This design was run with a modified .lib file in place of the original IHP SG13G2 PDK's. Gate delays, capacitances and power were changed (see the excerpt below), so these are not the results of the original IHP SG13G2. The PDK's .lef, .gds and wire RC files are unchanged.

===== src/rtl/clkdom_gen.sv =====
// Multi-channel divided-clock generator with per-channel domain reset sequencer.
// Optional clock gating is compiled in with CLKDOM_GEN_GATE_EN.
module clkdom_gen #(
    parameter int NUM_CH   = 2,
    parameter int DIV_W    = 4,
    parameter int RST_HOLD = 1,
    parameter int DEF_HALF = 1
) (
    input  logic                      clk,
    input  logic                      rst,
    input  logic [NUM_CH*DIV_W-1:0]   half_cnt,
    input  logic [NUM_CH-1:0]         load,
    input  logic [NUM_CH-1:0]         sw_rst,
    input  logic [NUM_CH-1:0]         gate,
    output logic [NUM_CH-1:0]         cd_clk,
    output logic [NUM_CH-1:0]         cd_rise,
    output logic [NUM_CH-1:0]         cd_reset,
    output logic [NUM_CH-1:0]         cd_busy
);

    localparam logic [1:0] ST_IDLE   = 2'd0;
    localparam logic [1:0] ST_ASSERT = 2'd1;
    localparam logic [1:0] ST_HOLD   = 2'd2;

    localparam logic [DIV_W-1:0] DEF_HALF_V = DIV_W'(DEF_HALF);
    localparam logic [3:0]       HOLD_INIT  = 4'(RST_HOLD - 1);

`ifndef CLKDOM_GEN_GATE_EN
    logic [NUM_CH-1:0] gate_unused;
    assign gate_unused = gate;
`endif

    for (genvar i = 0; i < NUM_CH; i++) begin : g_ch
        logic [DIV_W-1:0] cnt;
        logic [DIV_W-1:0] act_half;
        logic [DIV_W-1:0] shd_half;
        logic             clk_q;
        logic             rise_q;
        logic             reset_q;
        logic             pending;
        logic [1:0]       state;
        logic [3:0]       hold;
        logic             run;
        logic             term;
        logic             fall_tc;
        logic             pend_now;

`ifdef CLKDOM_GEN_GATE_EN
        logic gated;

        // Gating is only entered on a falling edge so the high phase is never cut short.
        always_ff @(posedge clk or posedge rst) begin
            if (rst) begin
                gated <= 1'b0;
            end else if (gated) begin
                if (!gate[i]) begin
                    gated <= 1'b0;
                end
            end else if (fall_tc) begin
                gated <= gate[i];
            end
        end

        assign run = ~gated;
`else
        assign run = 1'b1;
`endif

        assign term     = (cnt == act_half);
        assign fall_tc  = run & term & clk_q;
        assign pend_now = pending | sw_rst[i];

        // Shadow-to-active transfer uses the pre-load shadow, so a same-edge load waits a period.
        always_ff @(posedge clk or posedge rst) begin
            if (rst) begin
                cnt      <= '0;
                act_half <= DEF_HALF_V;
                shd_half <= DEF_HALF_V;
                clk_q    <= 1'b0;
                rise_q   <= 1'b0;
            end else begin
                rise_q <= 1'b0;
                if (load[i]) begin
                    shd_half <= half_cnt[i*DIV_W +: DIV_W];
                end
                if (!run) begin
                    cnt   <= '0;
                    clk_q <= 1'b0;
                end else if (term) begin
                    cnt    <= '0;
                    clk_q  <= ~clk_q;
                    rise_q <= ~clk_q;
                    if (clk_q) begin
                        act_half <= shd_half;
                    end
                end else begin
                    cnt <= cnt + 1'b1;
                end
            end
        end

        // A request is consumed by the edge that (re)asserts cd_reset.
        always_ff @(posedge clk or posedge rst) begin
            if (rst) begin
                pending <= 1'b1;
            end else if (fall_tc && (state == ST_ASSERT || (state == ST_HOLD && pend_now))) begin
                pending <= 1'b0;
            end else if (sw_rst[i]) begin
                pending <= 1'b1;
            end
        end

        always_ff @(posedge clk or posedge rst) begin
            if (rst) begin
                state   <= ST_IDLE;
                reset_q <= 1'b0;
                hold    <= '0;
            end else if (fall_tc) begin
                case (state)
                    ST_IDLE: begin
                        if (pend_now) begin
                            state <= ST_ASSERT;
                        end
                    end
                    ST_ASSERT: begin
                        reset_q <= 1'b1;
                        hold    <= HOLD_INIT;
                        state   <= ST_HOLD;
                    end
                    ST_HOLD: begin
                        if (pend_now) begin
                            reset_q <= 1'b1;
                            hold    <= HOLD_INIT;
                        end else if (hold == 4'd0) begin
                            reset_q <= 1'b0;
                            state   <= ST_IDLE;
                        end else begin
                            hold <= hold - 1'b1;
                        end
                    end
                    default: begin
                        state   <= ST_IDLE;
                        reset_q <= 1'b0;
                    end
                endcase
            end
        end

        assign cd_clk[i]   = clk_q;
        assign cd_rise[i]  = rise_q;
        assign cd_reset[i] = reset_q;
        assign cd_busy[i]  = pending | (state != ST_IDLE);
    end

endmodule


===== config.mk =====
export PLATFORM = ihp-sg13g2
export DESIGN_NAME = clkdom_gen
export DESIGN_NICKNAME = d
export VERILOG_FILES = /design/src/rtl/clkdom_gen.sv
export SDC_FILE = /design/constraint.sdc
export NUM_CORES = 1
export LEC_CHECK = 0
export ABC_CLOCK_PERIOD_IN_PS = 1800
export BUFFER_PORTS_ARGS = -buffer_cell sg13g2_buf_2
export CAP_MARGIN = 20
export CORE_ASPECT_RATIO = 1.25
export CORE_MARGIN = 30
export CORE_UTILIZATION = 45
export CTS_CLUSTER_SIZE = 5
export DETAILED_ROUTE_END_ITERATION = 16
export GPL_TIMING_DRIVEN = 0
export HOLD_SLACK_MARGIN = 0.1
export LIB_FILES = /design/modified/sg13g2_stdcell_typ_1p20V_25C.lib
export PLACE_DENSITY_LB_ADDON = 0.08
export SYNTH_ARGS = -nofsm -noshare
export SYNTH_HDL_FRONTEND = slang
export SYNTH_SLANG_ARGS = --single-unit

===== constraint.sdc =====
create_clock -name clk -period 1.8 [get_ports clk]
set_input_delay 0.36 -clock clk [delete_from_list [all_inputs] [get_ports clk]]
set_output_delay 0.36 -clock clk [all_outputs]
set_load 0.005 [all_outputs]

===== ihp-sg13g2_excerpts/config.mk =====
# Excerpt of ihp-sg13g2/config.mk
# A value set with ?= is a default, which the design's own settings replace.
export DONT_USE_CELLS += \
sg13g2_lgcp_1 \
sg13g2_sighold \
sg13g2_slgcp_1 \
sg13g2_dfrbp_2
export IO_PLACER_V ?= Metal2
export IO_PLACER_H ?= Metal3
export MIN_ROUTING_LAYER    ?= Metal2
export MAX_ROUTING_LAYER    ?= Metal5

===== ihp-sg13g2_excerpts/tech.lef =====
# Excerpt of ihp-sg13g2/lef/sg13g2_tech.lef
LAYER Metal1
  TYPE ROUTING ;
  DIRECTION HORIZONTAL ;
  PITCH 0.42 ;
  WIDTH 0.16 ;
END Metal1
LAYER Metal2
  TYPE ROUTING ;
  DIRECTION VERTICAL ;
  PITCH 0.48 ;
  WIDTH 0.20 ;
END Metal2
LAYER Metal3
  TYPE ROUTING ;
  DIRECTION HORIZONTAL ;
  PITCH 0.42 ;
  WIDTH 0.20 ;
END Metal3
LAYER Metal4
  TYPE ROUTING ;
  DIRECTION VERTICAL ;
  PITCH 0.48 ;
  WIDTH 0.20 ;
END Metal4
LAYER Metal5
  TYPE ROUTING ;
  DIRECTION HORIZONTAL ;
  PITCH 0.42 ;
  WIDTH 0.20 ;
END Metal5
# Excerpt of ihp-sg13g2/lef/sg13g2_stdcell.lef
SITE CoreSite
  CLASS CORE ;
  SIZE 0.48 BY 3.78 ;
END CoreSite

===== ihp-sg13g2_excerpts/setRC.tcl =====
# Excerpt of ihp-sg13g2/setRC.tcl
# kohm/um and pF/um, for estimates until the routed wires are extracted.
set_layer_rc -layer Metal2 -resistance 2.53519E-03 -capacitance 1.69121E-04
set_layer_rc -layer Metal3 -resistance 1.54329E-03 -capacitance 1.82832E-04
set_layer_rc -layer Metal4 -resistance 6.31424E-04 -capacitance 1.66454E-04
set_layer_rc -layer Metal5 -resistance 6.84051E-04 -capacitance 8.57431E-05
set_wire_rc -signal -resistance 2.07259E-03 -capacitance 1.73072E-04
set_wire_rc -clock -resistance 2.48603E-03 -capacitance 1.44812E-04

===== ihp-sg13g2_excerpts/modified/cells.lib =====
/* modified .lib: these are not the original PDK's values */
/* An excerpt, not the whole library; the values are the modified ones that the flow read. Cells:
   for some kinds of gate, the type with the most total area after synthesis of the first run. Some
   cells of the worst setup path after layout of the first run are included. Delay tables are given
   for some arcs of that path, cut to the rows and columns near its slews and loads. Where several
   tables fit an arc's edges, the slowest sets its delay; tables that set no delay on this path are
   left out. The other tables are samples, cut to their first index points. Everything else is left
   out. */
/* /design/modified/sg13g2_stdcell_typ_1p20V_25C.lib (modified) */
library (sg13g2_stdcell_typ_1p20V_25C) {
  delay_model : table_lookup;
  capacitive_load_unit (1,pf);
  leakage_power_unit : "1pW";
  time_unit : "1ns";
  voltage_unit : "1V";
  nom_voltage : 1.2;
  power_lut_template (POWER_7x7ds1) {
    variable_1 : input_transition_time;
    variable_2 : total_output_net_capacitance;
  }
  lu_table_template (TIMING_DELAY_7x7ds1) {
    variable_1 : input_net_transition;
    variable_2 : total_output_net_capacitance;
  }
  power_lut_template (passive_POWER_7x1ds1) {
    variable_1 : input_transition_time;
  }
  cell (sg13g2_a21o_1) {
    area : 12.7008;
    cell_leakage_power : 365.664;
    pin (X) {
      direction : "output";
      function : "((A1*A2)+B1)";
      timing () {
        related_pin : "B1";
        timing_sense : positive_unate;
        timing_type : combinational;
        when : "(A1 * !A2)";
        cell_rise (TIMING_DELAY_7x7ds1) {
          index_1 ("0.0966, 0.174");
          index_2 ("0.001, 0.0234");
          values ( \
            "0.0895571, 0.159441", \
            "0.111446, 0.183733" \
          );
        }
      }
    }
    pin (A1) {
      direction : "input";
      capacitance : 0.00217406;
    }
    pin (A2) {
      direction : "input";
      capacitance : 0.00224587;
    }
    pin (B1) {
      direction : "input";
      capacitance : 0.0021053;
    }
  }
  cell (sg13g2_and2_1) {
    area : 9.072;
    cell_leakage_power : 224.304;
    pin (X) {
      direction : "output";
      function : "(A*B)";
      timing () {
        related_pin : "A";
        timing_sense : positive_unate;
        timing_type : combinational;
        cell_rise (TIMING_DELAY_7x7ds1) {
          index_1 ("0.0186, 0.0966");
          index_2 ("0.001, 0.0234, 0.039");
          values ( \
            "0.0656345, 0.133731, 0.176997", \
            "0.0975023, 0.166563, 0.209753" \
          );
        }
      }
    }
    pin (A) {
      direction : "input";
      capacitance : 0.00261884;
    }
    pin (B) {
      direction : "input";
      capacitance : 0.0026122;
    }
  }
  cell (sg13g2_buf_1) {
    area : 7.2576;
    pin (X) {
      direction : "output";
      function : "A";
      timing () {
        related_pin : "A";
        timing_sense : positive_unate;
        timing_type : combinational;
        cell_rise (TIMING_DELAY_7x7ds1) {
          index_1 ("0.174, 0.3294, 0.6408");
          index_2 ("0.001, 0.0234, 0.039");
          values ( \
            "0.108977, 0.179318, 0.22506", \
            "0.139553, 0.212839, 0.258495", \
            "0.180659, 0.261458, 0.306723" \
          );
        }
      }
    }
    pin (A) {
      direction : "input";
      capacitance : 0.00228602;
    }
  }
  cell (sg13g2_buf_8) {
    area : 23.5872;
    cell_leakage_power : 921.278;
    pin (X) {
      direction : "output";
      function : "A";
    }
    pin (A) {
      direction : "input";
      capacitance : 0.00865144;
    }
  }
  cell (sg13g2_dfrbpq_1) {
    area : 48.9888;
    cell_leakage_power : 648.355;
    pin (Q) {
      direction : "output";
      function : "IQ";
      timing () {
        related_pin : "CLK";
        timing_sense : non_unate;
        timing_type : rising_edge;
        cell_fall (TIMING_DELAY_7x7ds1) {
          index_1 ("0.0186, 0.0966");
          index_2 ("0.001, 0.0234");
          values ( \
            "0.220628, 0.299039", \
            "0.274408, 0.353" \
          );
        }
      }
    }
    pin (CLK) {
      direction : "input";
      capacitance : 0.00243732;
      internal_power () {
        rise_power (passive_POWER_7x1ds1) {
          index_1 ("0.0186, 0.0966, 0.174");
          values ( \
            "0.0109363, 0.0105539, 0.01058" \
          );
        }
      }
    }
    pin (D) {
      direction : "input";
      capacitance : 0.00124927;
    }
    pin (RESET_B) {
      direction : "input";
      capacitance : 0.00447626;
    }
    ff (IQ,IQN) {
      clear : "RESET_B'";
      clocked_on : "CLK";
      next_state : "D";
    }
  }
  cell (sg13g2_inv_1) {
    area : 5.4432;
    cell_leakage_power : 148.058;
    pin (Y) {
      direction : "output";
      function : "!(A)";
      timing () {
        related_pin : "A";
        timing_sense : negative_unate;
        timing_type : combinational;
        cell_rise (TIMING_DELAY_7x7ds1) {
          index_1 ("0.0186, 0.0966");
          index_2 ("0.001, 0.0234");
          values ( \
            "0.0191252, 0.0789541", \
            "0.0370451, 0.118462" \
          );
        }
      }
    }
    pin (A) {
      direction : "input";
      capacitance : 0.0025807;
    }
  }
  cell (sg13g2_mux2_1) {
    area : 18.144;
    cell_leakage_power : 502.532;
    pin (X) {
      direction : "output";
      function : "(!S*A0)+(S*A1)";
      timing () {
        related_pin : "A0";
        timing_sense : positive_unate;
        timing_type : combinational;
        cell_rise (TIMING_DELAY_7x7ds1) {
          index_1 ("0.0186, 0.0966, 0.174");
          index_2 ("0.001, 0.0234");
          values ( \
            "0.0668757, 0.126655", \
            "0.0969375, 0.156998", \
            "0.117394, 0.178211" \
          );
        }
      }
      internal_power () {
        related_pin : "S";
        rise_power (POWER_7x7ds1) {
          index_1 ("0.0186, 0.0966");
          index_2 ("0.001, 0.0234");
          values ( \
            "0.0124352, 0.0129566", \
            "0.01231, 0.012805" \
          );
        }
      }
    }
    pin (A0) {
      direction : "input";
      capacitance : 0.00214102;
    }
    pin (A1) {
      direction : "input";
      capacitance : 0.00222115;
    }
    pin (S) {
      direction : "input";
      capacitance : 0.00388874;
    }
  }
  cell (sg13g2_nand2_2) {
    area : 10.8864;
    pin (Y) {
      direction : "output";
      function : "!(A*B)";
      timing () {
        related_pin : "B";
        timing_sense : negative_unate;
        timing_type : combinational;
        cell_fall (TIMING_DELAY_7x7ds1) {
          index_1 ("0.0186, 0.0966");
          index_2 ("0.001, 0.0468");
          values ( \
            "0.0509805, 0.202441", \
            "0.0871804, 0.258633" \
          );
        }
      }
    }
    pin (A) {
      direction : "input";
      capacitance : 0.00397005;
    }
    pin (B) {
      direction : "input";
      capacitance : 0.00405632;
    }
  }
  cell (sg13g2_nand3_1) {
    area : 9.072;
    cell_leakage_power : 108.109;
    pin (Y) {
      direction : "output";
      function : "!(A*B*C)";
    }
    pin (A) {
      direction : "input";
      capacitance : 0.00204464;
    }
    pin (B) {
      direction : "input";
      capacitance : 0.00213674;
    }
    pin (C) {
      direction : "input";
      capacitance : 0.00211521;
    }
  }
  cell (sg13g2_nor2_1) {
    area : 7.2576;
    cell_leakage_power : 122.727;
    pin (Y) {
      direction : "output";
      function : "!(A+B)";
    }
    pin (A) {
      direction : "input";
      capacitance : 0.00270621;
    }
    pin (B) {
      direction : "input";
      capacitance : 0.00259796;
    }
  }
  cell (sg13g2_nor4_2) {
    area : 21.7728;
    pin (Y) {
      direction : "output";
      function : "!(A+B+C+D)";
      timing () {
        related_pin : "A";
        timing_sense : negative_unate;
        timing_type : combinational;
        cell_rise (TIMING_DELAY_7x7ds1) {
          index_1 ("0.0186, 0.0966, 0.174");
          index_2 ("0.001, 0.0468");
          values ( \
            "0.135669, 0.471059", \
            "0.166725, 0.502786", \
            "0.187043, 0.526618" \
          );
        }
      }
    }
    pin (A) {
      direction : "input";
      capacitance : 0.0051254;
    }
    pin (B) {
      direction : "input";
      capacitance : 0.00508827;
    }
    pin (C) {
      direction : "input";
      capacitance : 0.00504813;
    }
    pin (D) {
      direction : "input";
      capacitance : 0.00492523;
    }
  }
  cell (sg13g2_o21ai_1) {
    area : 9.072;
    cell_leakage_power : 249.481;
    pin (Y) {
      direction : "output";
      function : "!((A1+A2)*B1)";
      timing () {
        related_pin : "A1";
        timing_sense : negative_unate;
        timing_type : combinational;
        cell_rise (TIMING_DELAY_7x7ds1) {
          index_1 ("0.0186, 0.0966");
          index_2 ("0.001, 0.0234, 0.039");
          values ( \
            "0.0768677, 0.257171, 0.380632", \
            "0.109651, 0.294437, 0.418223" \
          );
        }
      }
    }
    pin (A1) {
      direction : "input";
      capacitance : 0.0023938;
    }
    pin (A2) {
      direction : "input";
      capacitance : 0.00237183;
    }
    pin (B1) {
      direction : "input";
      capacitance : 0.00227884;
    }
  }
  cell (sg13g2_or2_1) {
    area : 9.072;
    cell_leakage_power : 171.194;
    pin (X) {
      direction : "output";
      function : "(A+B)";
      timing () {
        related_pin : "A";
        timing_sense : positive_unate;
        timing_type : combinational;
        cell_rise (TIMING_DELAY_7x7ds1) {
          index_1 ("0.0186, 0.0966, 0.174");
          index_2 ("0.001, 0.0234");
          values ( \
            "0.0772224, 0.167607", \
            "0.128137, 0.219238", \
            "0.160971, 0.253264" \
          );
        }
      }
    }
    pin (A) {
      direction : "input";
      capacitance : 0.00187625;
    }
    pin (B) {
      direction : "input";
      capacitance : 0.00174581;
    }
  }
  cell (sg13g2_xor2_1) {
    area : 14.5152;
    cell_leakage_power : 384.419;
    pin (X) {
      direction : "output";
      function : "(A^B)";
      timing () {
        related_pin : "B";
        timing_sense : positive_unate;
        timing_type : combinational;
        when : "!A";
        cell_fall (TIMING_DELAY_7x7ds1) {
          index_1 ("0.0186, 0.0966, 0.174");
          index_2 ("0.001, 0.0234");
          values ( \
            "0.103635, 0.181601", \
            "0.143588, 0.223404", \
            "0.170794, 0.252618" \
          );
        }
      }
      internal_power () {
        related_pin : "B";
        rise_power (POWER_7x7ds1) {
          index_1 ("0.0186, 0.0966, 0.174");
          index_2 ("0.001, 0.0234, 0.039");
          values ( \
            "0.00868321, 0.00817157, 0.00790706", \
            "0.00783166, 0.00776383, 0.00759293", \
            "0.00764147, 0.00766735, 0.00754193" \
          );
        }
      }
    }
    pin (A) {
      direction : "input";
      capacitance : 0.0042515;
    }
    pin (B) {
      direction : "input";
      capacitance : 0.00380035;
    }
  }
}

# results with the modified .lib
After elaboration in Yosys (flattened, before gate mapping)
Cells that the tools add are included.
{"block": "word_totals", "reg_bits": 44, "latchBits": 0, "ramBits": 0, "rom_bits": 0, "inputBits": 16, "memories": 0}
{"block": "classes", "n_addsub": 4, "multipliers": 0, "n_div": 0, "order_cmp": 0, "eq_ne": 16, "n_shift": 0, "mux": 28, "bitwise": 10, "reduce_logical": 24}
{"op": "4-bit two-way mux", "n": 6}
{"op": "4-bit one-hot mux with 2 select lines", "n": 2}
{"op": "2-bit two-way mux", "n": 6}
{"op": "2-bit one-hot mux with 3 select lines", "n": 2}
{"op": "3-bit AND reduction", "n": 4}
{"op": "2-bit nonzero test", "n": 6}
{"op": "1-bit two-way mux", "n": 10}
{"op": "4-bit by 1-bit adder with 4-bit output, second input constant", "n": 2}
{"op": "4-bit equality test", "n": 2}
{"op": "4-bit zero test", "n": 2}
{"op": "2-bit inequality test, second input constant", "n": 4}
{"op": "4-bit AND reduction", "n": 2}
{"op": "4-bit by 1-bit subtractor with 4-bit output, second input constant", "n": 2}
{"op": "3-bit by 2-bit inequality test with 1-bit output, second input constant", "n": 2}
{"op": "3-bit inequality test, second input constant", "n": 2}
{"op": "1-bit one-hot mux with 3 select lines", "n": 2}
{"op": "2-bit by 1-bit equality test with 1-bit output, second input constant", "n": 2}
{"op": "2-bit equality test, second input constant", "n": 2}
{"op": "1-bit logical AND", "n": 4}
{"op": "2-bit zero test", "n": 2}
{"op": "2-bit by 1-bit inequality test with 1-bit output, second input constant", "n": 2}
{"op": "1-bit NOT", "n": 4}
{"op": "1-bit OR", "n": 4}
{"op": "2-bit AND reduction", "n": 2}
{"op": "other kinds (2)", "n": 4}

Depth between registers and ports, before layout
Gate-level depths: netlist of the first run.
{"block": "logic_depth", "word_depth": 5, "mapped_depth": 6, "mapped_depth_nobuf": 5}

Worst setup path after synthesis of the first run
No wires, ideal clock.
{"block": "synth_path", "path_type": "register to register", "from": "reg g_ch[0].cnt[0]", "to": "reg g_ch[0].hold[1]", "setup_ns": 0.167, "t_arrival_ns": 1.161, "t_required_ns": 1.633, "setup_slack_ns": 0.473, "path_stages_with_launch": 7, "path_cell_list": "dfrbpq_1 -> xnor2_1 -> nor4_2 -> buf_8 -> nand4_1 -> o21ai_1 -> a21o_1"}
{"block": "synth_between", "elab_chain_len": 3}
{"element": "start: declaration", "line_no": "34", "source": "logic [DIV_W-1:0] cnt;"}
{"element": "start signal: assignment", "line_no": "97", "source": "cnt <= cnt + 1'b1;"}
{"element": "4-bit equality test", "line_no": "69", "source": "assign term = (cnt == act_half);"}
{"element": "1-bit bitwise AND", "line_no": "70", "source": "assign fall_tc = run & term & clk_q;"}
{"element": "3-bit AND reduction (no line)"}
{"element": "end signal: assignment", "line_no": "138", "source": "hold <= hold - 1'b1;"}
{"element": "end: declaration", "line_no": "42", "source": "logic [3:0] hold;"}
No other way between the ends.
A chain may end at the register's enable or synchronous reset.

Worst setup path in the final report of the first run
{"block": "layout_path", "from": "reg g_ch[1].cnt[1]", "to": "reg g_ch[1].state[0]"}
{"block": "layout_between", "elab_chain_len": 3}
{"element": "start: declaration", "line_no": "34"}
{"element": "start signal: assignment", "line_no": "97"}
{"element": "4-bit equality test", "line_no": "69"}
{"element": "1-bit bitwise AND", "line_no": "70"}
{"element": "4-bit AND reduction (no line)"}
{"element": "end signal: assignment", "line_no": "115", "source": "state <= ST_IDLE;"}
{"element": "end signal: assignment", "line_no": "122", "source": "state <= ST_ASSERT;"}
{"element": "end signal: assignment", "line_no": "128", "source": "state <= ST_HOLD;"}
{"element": "end: declaration", "line_no": "41", "source": "logic [1:0] state;"}
No other way between the ends.

Cells and area after synthesis of the first run, for the excerpt's cell types
{"cell": "dfrbpq_1", "n": 44, "area_um2": 2155.5}
{"cell": "mux2_1", "n": 15, "area_um2": 272.2}
{"cell": "xor2_1", "n": 12, "area_um2": 174.2}
{"cell": "o21ai_1", "n": 14, "area_um2": 127.0}
{"cell": "nor2_1", "n": 17, "area_um2": 123.4}
{"cell": "a21o_1", "n": 7, "area_um2": 88.9}
{"cell": "nand3_1", "n": 9, "area_um2": 81.6}
{"cell": "nor4_2", "n": 3, "area_um2": 65.3}
{"cell": "buf_8", "n": 2, "area_um2": 47.2}
{"cell": "or2_1", "n": 5, "area_um2": 45.4}
{"cell": "buf_1", "n": 6, "area_um2": 43.5}
{"cell": "and2_1", "n": 4, "area_um2": 36.3}
{"cell": "inv_1", "n": 4, "area_um2": 21.8}
{"cell": "nand2_2", "n": 2, "area_um2": 21.8}
{"cell": "types not in the excerpt (11)", "n": 46, "area_um2": 457.2}
{"cell": "total", "n": 190, "area_um2": 3761.3}

Cell delays on the worst setup path of the routed design of the first run
Extracted parasitics: loads include the wires, and delays are computed at the effective capacitance, not at the whole load.
{"block": "layout_launch", "path_type": "register to register", "launch_clock_arrival_ns": 0.2372}
{"cell": "dfrbpq_1", "pins": "CLK -> Q", "edges": "rise -> fall", "wire_delay_in_ns": 0.0000, "in_slew_ns": 0.0462, "fanout": 4, "load_pF": 0.0166, "cell_delay_ns": 0.2943}
{"cell": "xor2_1", "pins": "B -> X", "edges": "fall -> fall", "wire_delay_in_ns": 0.0002, "in_slew_ns": 0.0844, "fanout": 1, "load_pF": 0.0069, "cell_delay_ns": 0.1583}
{"cell": "nor4_2", "pins": "A -> Y", "edges": "fall -> rise", "wire_delay_in_ns": 0.0001, "in_slew_ns": 0.0925, "fanout": 2, "load_pF": 0.0158, "cell_delay_ns": 0.2740}
{"cell": "buf_1", "pins": "A -> X", "edges": "rise -> rise", "wire_delay_in_ns": 0.0002, "in_slew_ns": 0.2322, "fanout": 1, "load_pF": 0.0068, "cell_delay_ns": 0.1390}
{"cell": "nand2_2", "pins": "B -> Y", "edges": "rise -> fall", "wire_delay_in_ns": 0.0001, "in_slew_ns": 0.0459, "fanout": 3, "load_pF": 0.0139, "cell_delay_ns": 0.1081}
{"cell": "buf_4", "pins": "A -> X", "edges": "fall -> fall", "wire_delay_in_ns": 0.0001, "in_slew_ns": 0.1186, "fanout": 3, "load_pF": 0.0122, "cell_delay_ns": 0.1205}
{"cell": "buf_2", "pins": "A -> X", "edges": "fall -> fall", "wire_delay_in_ns": 0.0000, "in_slew_ns": 0.0292, "fanout": 8, "load_pF": 0.0436, "cell_delay_ns": 0.1287}
{"cell": "nor4_2", "pins": "C -> Y", "edges": "fall -> rise", "wire_delay_in_ns": 0.0006, "in_slew_ns": 0.0832, "fanout": 1, "load_pF": 0.0033, "cell_delay_ns": 0.1524}
{"cell": "a21o_1", "pins": "B1 -> X", "edges": "rise -> rise", "wire_delay_in_ns": 0.0000, "in_slew_ns": 0.1187, "fanout": 1, "load_pF": 0.0034, "cell_delay_ns": 0.1034}
{"block": "layout_path_end", "t_arrival_ns": 1.7175, "t_required_ns": 1.8692, "setup_slack_ns": 0.1517}

# results with the modified .lib
==> results of run 1 <==
==> cell families after synthesis <==
| logic type | count (synthesis) |
|---|---|
| buffers and inverters | 14 |
| flip-flops | 44 |
| multiplexers | 15 |
| AO/OA/AOI/OAI | 28 |
| AND/OR/NAND/NOR | 73 |
| XOR/XNOR | 16 |
==> routing by layer <==
| metal | share of wire (%) | vias up |
|---|---|---|
| Metal5 | 0 | - |
| Metal4 | 2.7 | 0 |
| Metal3 | 41 | 30 |
| Metal2 | 56 | 634 |
| Metal1 | - | 773 |
==> through the flow <==
stage	hold slack, ns	setup WS [ns]	cell area [sq um]	util (%)
CTS	0.258	0.0409	4190	52.6
floorplan	0.364	0.472	3760	-
finish	0.271	0.152	4200	52.7
detailed placement	0.377	0.0706	4040	50.7
global route	0.263	0.0374	4200	52.7
global placement	0.376	0.116	3950	49.6
==> worst max-delay path by stage <==
| stage | endpoint | slack, ns | cells after the start |
|---|---|---|---|
| 2_1_floorplan | g_ch[0].act_half[0] | 0.47 | 1 |
| 3_3_place_gp | g_ch[1].reset_q | 0.12 | 2 |
| 3_5_place_dp | g_ch[1].hold[1] | 0.07 | 7 |
| 4_1_cts | g_ch[1].hold[1] | 0.04 | 7 |
| 5_1_grt | g_ch[0].state[1] | 0.04 | 7 |
| 6_report | g_ch[1].state[0] | 0.15 | 8 |
==> state kept, by name, indices dropped and copies added (netlist names) <==
signal	count
g_ch.rise_q	2
g_ch.act_half	8
g_ch.shd_half	8
g_ch.pending	2
g_ch.hold	8
g_ch.state	4
g_ch.clk_q	2
g_ch.cnt	8
g_ch.reset_q	2
==> layout make-up <==
cell class,instances,area [sq um]
flip-flops and latches,44,2160
fillers,454,3770
clock inverters,4,21.8
multi-input cells,132,1460
plain buffers,10,120
clock buffers,9,131
inverters,4,21.8
repair buffers,34,288
==> power by group through the flow <==
stage	combinational (mW)	sequential, mW	clock [mW]
2_1_floorplan	0.613	1.83	0
3_3_place_gp	0.725	1.88	0
3_5_place_dp	0.759	1.89	0
4_1_cts	0.764	1.87	0.403
5_1_grt	0.840	1.90	0.435
6_report	0.764	1.87	0.390
==> placed cells by master (no fill, tap or decap), drive strengths merged, types with 8 or more instances in the layout <==
cell / n
buf: 53
inv: 8
xor2: 12
dfrbpq: 44
nand2: 10
nor2b: 12
nor2: 17
o21ai: 14
nand3: 9
mux2: 15
==> repair_timing <==
item,in CTS,in global routing
resized for setup,0,3
setup buffers,0,1
endpoints found under the setup margin,0,3
hold buffers,0,0
==> metrics list, run 1 <==
* Outcome: completed
* Detailed-routed wire length on Metal4: 157 um
- The die is 142 um wide.
- The later pin in the worst-skew pair is clocked with a latency of 0.24 ns.
- Count of distinct cell types in the synthesized netlist: 25
- XOR/XNOR share of the synthesized area: 6.17%
- The synthesized design contains 44 register bits.
- Type of the setup path with the least slack: flip-flop to flip-flop
* Wirelength per Cell: 24.1 um
- The worst register-to-register path has a setup slack of 0.15 ns.
- Layout cell share with drive strength beyond 1: 18.1%
* Drt initial violations: 48
- In the global route stage, overall resource usage came out at 3.55%.
* CTS tree: done
- Net count after synthesis: 206
- Predominant post-synthesis flop cell: sg13g2_dfrbpq_1
- Global routing consumed, on the Metal3 layer, 5.11% of the routing resources.
* Crit path max fanout: 8
- In this run the static leakage power is 561 nW.
* Highest cell delay on the worst timing path: 0.29 ns
* Arrival time of data at the critical path endpoint: 1.72 ns
- Metal2 layer wirelength in the final routing: 3230 um
- Worst flop-to-flop path endpoint: g_ch[1].state[0]
- Critical Path Start: g_ch[1].cnt[1]
- Tap insertion was completed with 0 tapcells.
* Synth area leaders: sg13g2_dfrbpq_1, sg13g2_mux2_1, sg13g2_xor2_1
* Height of the die: 162 um
* First-pass GRT wire length: 9160 um
* CP startpoint kind: flip-flop
- The number of antenna diodes in the final layout is 0.
- Measured in cells, the most critical reg-to-reg path has a length of 8.
- Antenna violations before repair: 0
- At the worst endpoint, the required time is 1.87 ns.
- Portion of total power attributed to combinational logic: 25.3%
- After clock tree synthesis, the clock-pin slew on the worst setup and hold paths is 0.05 ns.
* Switching power of the nets: 0.640 mW
* Number of synthesis warnings: 1
- In this run switching power makes up 21.2% of total power.
* Mapped Area: 3760 sq um
* Std-Cell Rows: 26
* Synthesis-to-layout area growth: 11.8%
- GR Layer Usage Metal2: 9.56%
- Worst slew margin: 88.2%
* Path category of the worst min-delay check: input pin to flip-flop
- Launch point of the worst reg-to-reg path: g_ch[1].cnt[1]
- Mux cell area share after synthesis: 7.24%
- In the routed design, unresolved DRC markers number 0.
* H-tree levels: 3
* Final setup violation count: 0
- Final weighted congestion in routability-driven placement: 0.488
- The cell that appears most often on the critical path is sg13g2_nor4_2.
* Clock Path Buffers: 2
- The slowest stage of the critical path is the sg13g2_dfrbpq_1 cell.
* Endpoint class of the critical path: flip-flop
- Using the TritonRoute via totals, the vias-per-cell ratio works out to 6.06.
* Post-synth top cells: sg13g2_dfrbpq_1, sg13g2_nor2_1, sg13g2_mux2_1
- For this design the top-level I/O count stands at 24.
* Internal power component: 2.38 mW
- Relative contribution of sequential cells to total power: 61.8%
- Highest clock rate: 0.607 GHz
- Routed vias: 1,437
- Category of cells accounting for the largest share of critical-path delay: simple AND/OR/NAND/NOR gates
- Cell accounting for the most synthesized area: sg13g2_dfrbpq_1
* Largest net degree at the start of global routing: 9
- Endpoint, Worst Hold: g_ch[1].shd_half[0]
* Power Total: 3.02 mW
* CTS Root Buffer Type: sg13g2_buf_4
- The routed design has 5720 um of wire.
- Post-DP HPWL: 4480 um
* Number of max-slew violations in the final report: 0
- Adding up every negative setup slack in the final design gives 0 ns.
* Via count of the first global-routing pass: 1,467
- Summing the sequential cell areas from Yosys gives 57.3% of the chip area.
- Global routing finished with a remaining overflow of 0.
* Global routing Metal4 resource utilization: 0%
- After synthesis, the largest family of logic cells by area is simple AND/OR/NAND/NOR gates.
- The synthesized netlist devotes 7.43% of its cell area to compound gates.
- Of the available clock period, the critical path in the final layout requires 91.6%.
* Final critical-path required period: 1.65 ns
* First-pass detailed-route iteration total: 4
- Across the VDD grid, the largest voltage drop is 4.02 mV.
* Initial standard-cell utilization of the core: 47.2%
- Placed Cells incl. Taps: 223
- Simple logic cell fraction of the synthesized area: 18.1%
- Clock power share: 12.9%
* GR peak layer: Metal2
* Post-Synthesis Cells: 190
- Fin cells: 237
* Chain of cells forming the critical path: xor2_1 -> nor4_2 -> buf_1 -> nand2_2 -> buf_4 -> buf_2 -> nor4_2 -> a21o_1
* Transition time at the pin with the least slew margin: 0.295 ns
- Fin Clk Skew: 0.00644 ns
- The number of max-fanout violations in the final report was 0.
* Unrepaired setup endpoints after global routing: false
- The tool flagged a number of max-cap violations equal to 0.
* Mean post-synth cell area: 19.8 sq um
- Placeable core area: 7970 sq um
- The number of endpoints with negative hold slack in the final report is 0.
* Routed length on Metal3: 2340 um
* Number of port buffers: 21
- Along the worst hold path, the cell count comes to 2.
- Counting every sink on the clock net gives 44.
* Post-detailed-route count of antenna-violating nets: 0
- The floorplan step defined a die boundary enclosing 23,000 sq um.
- Post-synth top area share: 57.3%
- Nets: 251
- Cell with the most instances after synthesis: sg13g2_dfrbpq_1
* Cts bufs inserted: 9
- The critical path contains buffers and inverters numbering 3 combined.
* Launch instance of the worst min-delay path: half_cnt[4]
* Power per Cell Area: 719 nW/um^2
(Power assumes the default switching activity.)
==> run 2: changes to the inputs <==
==> constraint.sdc (replaced) <==
create_clock -name clk -period 1.8 [get_ports clk]
set_input_delay 0.18 -clock clk [delete_from_list [all_inputs] [get_ports clk]]
set_output_delay 0.18 -clock clk [all_outputs]
set_load 0.005 [all_outputs]
# results with the modified .lib
==> run 2 against run 1 <==
Against the previous run: utilization rose by 0.41 points; sequential share of layout area fell by 0.40 points; clock power barely moved; final cell count rose by 0.84%; design area rose by 0.78%; combinational power barely moved; power barely moved; first-iteration DRC count rose by 17%; setup slack improved by 0.0030 ns; global-route usage did not move; hold slack got worse by 0.14 ns.
==> metrics list, run 2 (synthesis results as in run 1) <==
- Cts bufs inserted: 9
* First-pass GRT wire length: 9160 um
- Arrival time of data at the critical path endpoint: 1.72 ns
* Final Routed Wirelength: 5730 um
* Highest cell delay on the worst timing path: 0.29 ns
* Clock Path Buffers: 2
- The detail route stage leaves a number of antenna-violating nets equal to 0.
- Latest clock arrival within the worst-skew pair: 0.24 ns
- Measured in cells, the most critical reg-to-reg path has a length of 8.
- Unrepaired setup endpoints after global routing: false
- Static timing analysis puts the maximum clock frequency at 0.608 GHz.
* GR Layer Usage Metal2: 9.56%
- Headroom to the max-slew limit came out at 88.6%.
- The worst hold path terminates at g_ch[1].shd_half[0].
* Commonest non-fill, non-tap cells in the layout: sg13g2_dfrbpq_1, sg13g2_buf_2, sg13g2_nor2_1, sg13g2_buf_1, sg13g2_mux2_1
- Number of port buffers: 21
- Power per Cell Area: 714 nW/um^2
- Post-Layout Inst Area: 4240 sq um
* CP startpoint kind: flip-flop
- First-pass detailed-route iteration total: 4
- Final setup violation count: 0
- Clock tree synthesis found a total of 44 sinks.
* CTS Root Buffer Type: sg13g2_buf_4
- The die is 142 um wide.
- The flow ran to the end, and the final reports show no timing, DRC or antenna violations.
- At the worst endpoint, the required time is 1.87 ns.
- The initial utilization of the core area, before any placement, comes to 47.2%.
- Max-cap violations in this run came to 0.
* Dpl cell area: 4040 sq um
- Summing over every cut layer, the via total after detailed routing is 1,447.
- Counting stages on the worst path, the most repeated cell is sg13g2_nor4_2.
- Endpoint class of the critical path: flip-flop
- Number of design rule violations left after detail routing: 0
- The number of antenna diodes in the final layout is 0.
- Final critical-path required period: 1.65 ns
- The setup check on the worst reg-to-reg path leaves a slack of 0.15 ns.
* GRT Resource Usage Total: 3.55%
- The initialized floorplan defines 26 standard-cell rows.
* Total Die Area: 23,000 sq um
* Launch instance of the worst min-delay path: load[1]
- Antenna violations before repair: 0
- At the pin with the least slew margin, the transition time is 0.287 ns.
- CTS tree: done
- The net count of the finished layout is 253.
- The via count of the first global-routing pass came to 1,472.
- From synthesis to final layout, the design area changed by 12.6%.
- The worst path uses 91.4% of the clock period.
* Post-DP HPWL: 4480 um
- Buf/Inv on CP: 3
* Worst hold path stage count: 2
* Leak: 557 nW
- Dividing the detail-routed via count by the number of cells gives 6.05.
- Layout cell share with drive strength beyond 1: 18.0%
- Height of the die: 162 um
- For this run, global-route usage on Metal4 was measured as 0%.
* H-tree levels: 3
* Launch point of the worst reg-to-reg path: g_ch[1].cnt[1]
- Global routing consumed, on the Metal3 layer, 5.11% of the routing resources.
- After routing, the total negative slack on setup checks comes to 0 ns.
- The critical path in this run is classified as flip-flop to flip-flop.
* Most common cell after layout, fill and taps aside: sg13g2_dfrbpq_1
- Clock slew at the register clock pins of the worst setup and hold paths: 0.05 ns
* Max-fanout violation count: 0
- The signal on the critical path passes through xor2_1 -> nor4_2 -> buf_1 -> nand2_2 -> buf_4 -> buf_2 -> nor4_2 -> a21o_1.
- Hold_ws: 0.128 ns
* Fin Clk Skew: 0.00614 ns
* Final global-route overflow total: 0
- The number of endpoints with negative hold slack in the final report came to 0.
* Worst flop-to-flop path endpoint: g_ch[1].state[0]
- Grouping stages by cell kind, the critical path spends the most delay in simple AND/OR/NAND/NOR gates.
* Path category of the worst min-delay check: input pin to flip-flop
- Drt initial violations: 56
- Among all stages on the critical path, the largest delay is contributed by sg13g2_dfrbpq_1.
- Number of top-level pins: 24
- Largest voltage drop on the vdd net: 4.02 mV
- Count of filler cells inserted in the layout: 451
- Largest net degree at the start of global routing: 9
* Placeable core area: 7970 sq um
- Routability-driven placement finished with a final weighted congestion of 0.488.
- Crit path max fanout: 8
* GR peak layer: Metal2
* Wirelength per Cell: 24.0 um
* Number of max-slew violations in the final report: 0
* Well tap count: 0
## run 2: cell count changes in the layout (fill, tap and decap cells not counted)
| cell | delta |
|---|---|
| sg13g2_dlygate4sd3_1 | +2 |
## run 2: layout make-up
| class | count | area [sq um] | area share (%) |
|---|---|---|---|
| timing repair buffer | 36 | 321 | 7.58 |
| clock buffer | 9 | 131 | 3.08 |
| buffer | 10 | 120 | 2.83 |
| clock inverter | 4 | 21.8 | 0.514 |
| inverter | 4 | 21.8 | 0.514 |
| multi-input combinational | 132 | 1460 | 34.6 |
| sequential | 44 | 2160 | 50.9 |
## run 2: worst max path at each step
stage / from / to / slack [ns] / depth (start not counted)
floorplan: g_ch[0].cnt[0] / g_ch[0].hold[1] / 0.47 / 6
global placement: rst / g_ch[1].reset_q / 0.30 / 2
detailed placement: g_ch[1].cnt[2] / g_ch[1].hold[1] / 0.07 / 7
CTS: g_ch[1].cnt[2] / g_ch[1].hold[1] / 0.04 / 7
global route: g_ch[0].cnt[0] / g_ch[0].state[1] / 0.04 / 7
finish: g_ch[1].cnt[1] / g_ch[1].state[0] / 0.15 / 8
## run 2: per-stage QoR
step / total power, mW / util (%) / instances / worst slack, ns
3_5_place_dp: 2.65 / 50.7 / 223 / 0.0706
4_1_cts: 3.04 / 53.0 / 238 / 0.0409
5_1_grt: 3.18 / 53.1 / 239 / 0.0374
2_1_floorplan: 2.45 / - / 190 / 0.473
3_3_place_gp: 2.60 / 49.6 / 211 / 0.296
6_report: 3.03 / 53.1 / 239 / 0.155
## run 2: repair_timing
item / in CTS / in global routing
hold buffers: 2 / 0
hold endpoints to repair: 2 / 0
setup buffers: 0 / 1
resized for setup: 0 / 3
setup endpoints to repair: 0 / 3
## run 2: worst register-to-register path, stage by stage (launching register included)
cell	delay (ns)
sg13g2_dfrbpq_1	0.29
sg13g2_xor2_1	0.16
sg13g2_nor4_2	0.27
sg13g2_buf_1	0.14
sg13g2_nand2_2	0.11
sg13g2_buf_4	0.12
sg13g2_buf_2	0.13
sg13g2_nor4_2	0.15
sg13g2_a21o_1	0.10
## run 2: power breakdown
group          switching, mW  internal, mW
clock network          0.204         0.186
registers              0.159          1.71
logic                  0.277         0.489
## run 2: metal layers
layer	vias to the layer above	wire length [um]	part of all wire, %
Metal5	-	0	0
Metal4	0	155	2.7
Metal3	35	2370	41
Metal2	635	3200	56
Metal1	777	-	-
==> run 3: changes to the inputs <==
Settings changed: ABC_CLOCK_PERIOD_IN_PS 1800 to 1900.
Clock period 1.8 ns to 1.9 ns, I/O delays scaled along.
# results with the modified .lib
==> run 3 against run 2 <==
Against the previous run: maximum frequency is 5.7% lower; clock skew hardly changed; clock power is 5.4% lower; design area is 0.30% lower.
==> metrics list, run 3 (synthesis results as in run 1) <==
- The run finished with clean final reports.
- The final layout contains 252 nets.
- The number of endpoints with negative hold slack in the final report was 0.
- The library cell used most frequently in the layout, excluding fill and tap cells, is sg13g2_dfrbpq_1.
- Commonest non-fill, non-tap cells in the layout: sg13g2_dfrbpq_1, sg13g2_buf_2, sg13g2_buf_1, sg13g2_nor2_1, sg13g2_mux2_1
- First-pass GRT wire length: 9160 um
- Transition time at the pin with the least slew margin: 0.300 ns
- Largest voltage drop on the vdd net: 3.80 mV
* Number of design rule violations left after detail routing: 0
- Gates resized during post-CTS repair numbered 0.
- Latest clock arrival within the worst-skew pair: 0.24 ns
- Buf/Inv on CP: 2
- Dpl cell area: 4040 sq um
- Wirelength per Cell: 23.8 um
* Final setup violation count: 0
* Setup tns final: 0 ns
* Routed length on Metal3: 2350 um
- # diodes: 0
- Entering global routing, the biggest net connects 9 pins.
* Required time at the worst-slack endpoint: 1.98 ns
* Number of max-slew violations in the final report: 0
- During placement, the flow inserted port buffers numbering 21.
* Power per Cell Area: 676 nW/um^2
- Endpoint class of the critical path: flip-flop
- Global routing consumed, on the Metal4 layer, 0% of the routing resources.
- The worst hold path belongs to the class input pin to flip-flop.
- In this run the deepest clock path goes through 2 buffers.
- In this run, the number of DRC markers left after iteration 0 of detailed routing was 53.
* Chain of cells forming the critical path: xnor2_1 -> nor4_2 -> buf_8 -> buf_1 -> nand4_1 -> o21ai_1 -> a21o_1
- Total Die Area: 23,000 sq um
* Final weighted congestion in routability-driven placement: 0.488
- The post-route netlist has 16.8% of its cells at a drive strength greater than 1.
- CTS saw 44 sinks.
* Hold_ws: 0.139 ns
- Highest clock rate: 0.573 GHz
* GR Layer Usage Metal2: 9.56%
- In this run the tightest slew margin relative to its limit is 88.0%.
* Final Routed Wirelength: 5670 um
- The cell sitting at the root of the clock tree is a sg13g2_buf_4.
* CTS tree: done
* First-pass detailed-route iteration total: 4
- Dividing the final minimum period by the clock period gives 91.8%.
- By startpoint and endpoint, the worst setup path is classified as flip-flop to flip-flop.
* Antenna violations before repair: 0
* Post-DP HPWL: 4480 um
- The worst hold path begins at load[1].
- The core region is 7970 sq um.
- In the global route stage, Metal3 resource usage came out at 5.11%.
- Detailed routing placed a total of 105 um of wire on Metal4.
* Arrival time of data at the critical path endpoint: 1.82 ns
- Cts bufs inserted: 9
- The largest single stage delay on the critical path is 0.32 ns.
- Unrepaired setup endpoints after global routing: false
- After layout, the minimum clock period comes to 1.75 ns.
* Critical Path Start: g_ch[1].cnt[0]
* Synthesis-to-layout area growth: 12.3%
* Launch point of the worst reg-to-reg path: g_ch[1].cnt[0]
- The slowest stage of the critical path belongs to the cell sg13g2_dfrbpq_1.
* H-tree levels: 3
* Height of the die: 162 um
* Std-Cell Rows: 26
- The count of nets left with antenna violations once routing finished came out at 0.
- Clock slew at the register clock pins of the worst setup and hold paths: 0.05 ns
- Crit path max fanout: 8
- Category of cells accounting for the largest share of critical-path delay: simple AND/OR/NAND/NOR gates
- Leak: 559 nW
- STA classifies the critical path startpoint as a flip-flop.
* Fin Clk Skew: 0.00625 ns
- Vias per cell: 5.99
* Initial standard-cell utilization of the core: 47.2%
* GR peak layer: Metal2
- Routed vias: 1,425
- The detailed router put a total of 3220 um of wire on Metal2.
- Post-Layout Inst Area: 4220 sq um
- Max-cap violation count: 0
- Number of top-level pins: 24
* Max-fanout violation count: 0
* Chip width: 142 um
- Well tap count: 0
* GRT Resource Usage Total: 3.55%
- Via count of the first global-routing pass: 1,472
* Final global-route overflow total: 0
run 3: final cells by class:
type                            count  area [sq um]
Clock buffer                        9           131
Sequential cell                    44          2160
Timing Repair Buffer               35           310
Multi-Input combinational cell    132          1460
Clock inverter                      4          21.8
Fill cell                         452          3750
Buffer                             10           120
Inverter                            4          21.8
run 3: path summary, 6_finish.rpt:
check	to	slack, ns	cells past startpoint
max	g_ch[1].hold[1]	0.15	7
min	g_ch[1].shd_half[0]	0.14	2
max reg2reg	g_ch[1].hold[1]	0.15	7
min reg2reg	g_ch[0].shd_half[3]	0.39	1
max in group asynchronous	g_ch[1].act_half[0]	1.12	5
min in group asynchronous	g_ch[0].hold[3]	0.33	3
run 3: timing repair:
action / 4_1_cts / 5_1_grt
endpoints found under the hold margin: 2 / 0
hold buffers: 2 / 0
endpoints found under the setup margin: 0 / 0
setup buffers: 0 / 0
run 3: power by group:
part	switching [mW]	total, mW	internal, mW
clock network	0.193	0.369	0.176
logic	0.260	0.717	0.457
registers	0.150	1.77	1.62
total	0.603	2.85	2.25
run 3: worst reg2reg max path: cells and delay by family (launching register included):
family	cells	stage delay [ns]
AOI/OAI and AO/OA	2	0.26
xor gates and xnor gates	1	0.17
buffers and inverters	2	0.29
DFF	1	0.32
and+or+nand+nor	2	0.55
run 3: routing by layer:
layer   vias to the layer above  share of wire [%]
Metal5                        -                  0
Metal4                        0                1.9
Metal3                       25                 41
Metal2                      623                 57
Metal1                      777                  -
run 3: through the flow:
stage | power, mW | setup slack (ns) | utilization, % | std cells
floorplan | 2.32 | 0.573 | - | 190
global placement | 2.47 | 0.386 | 49.6 | 211
detailed placement | 2.51 | 0.171 | 50.7 | 223
CTS | 2.88 | 0.141 | 53.0 | 238
global route | 3.00 | 0.00442 | 53.0 | 238
finish | 2.85 | 0.155 | 53.0 | 238
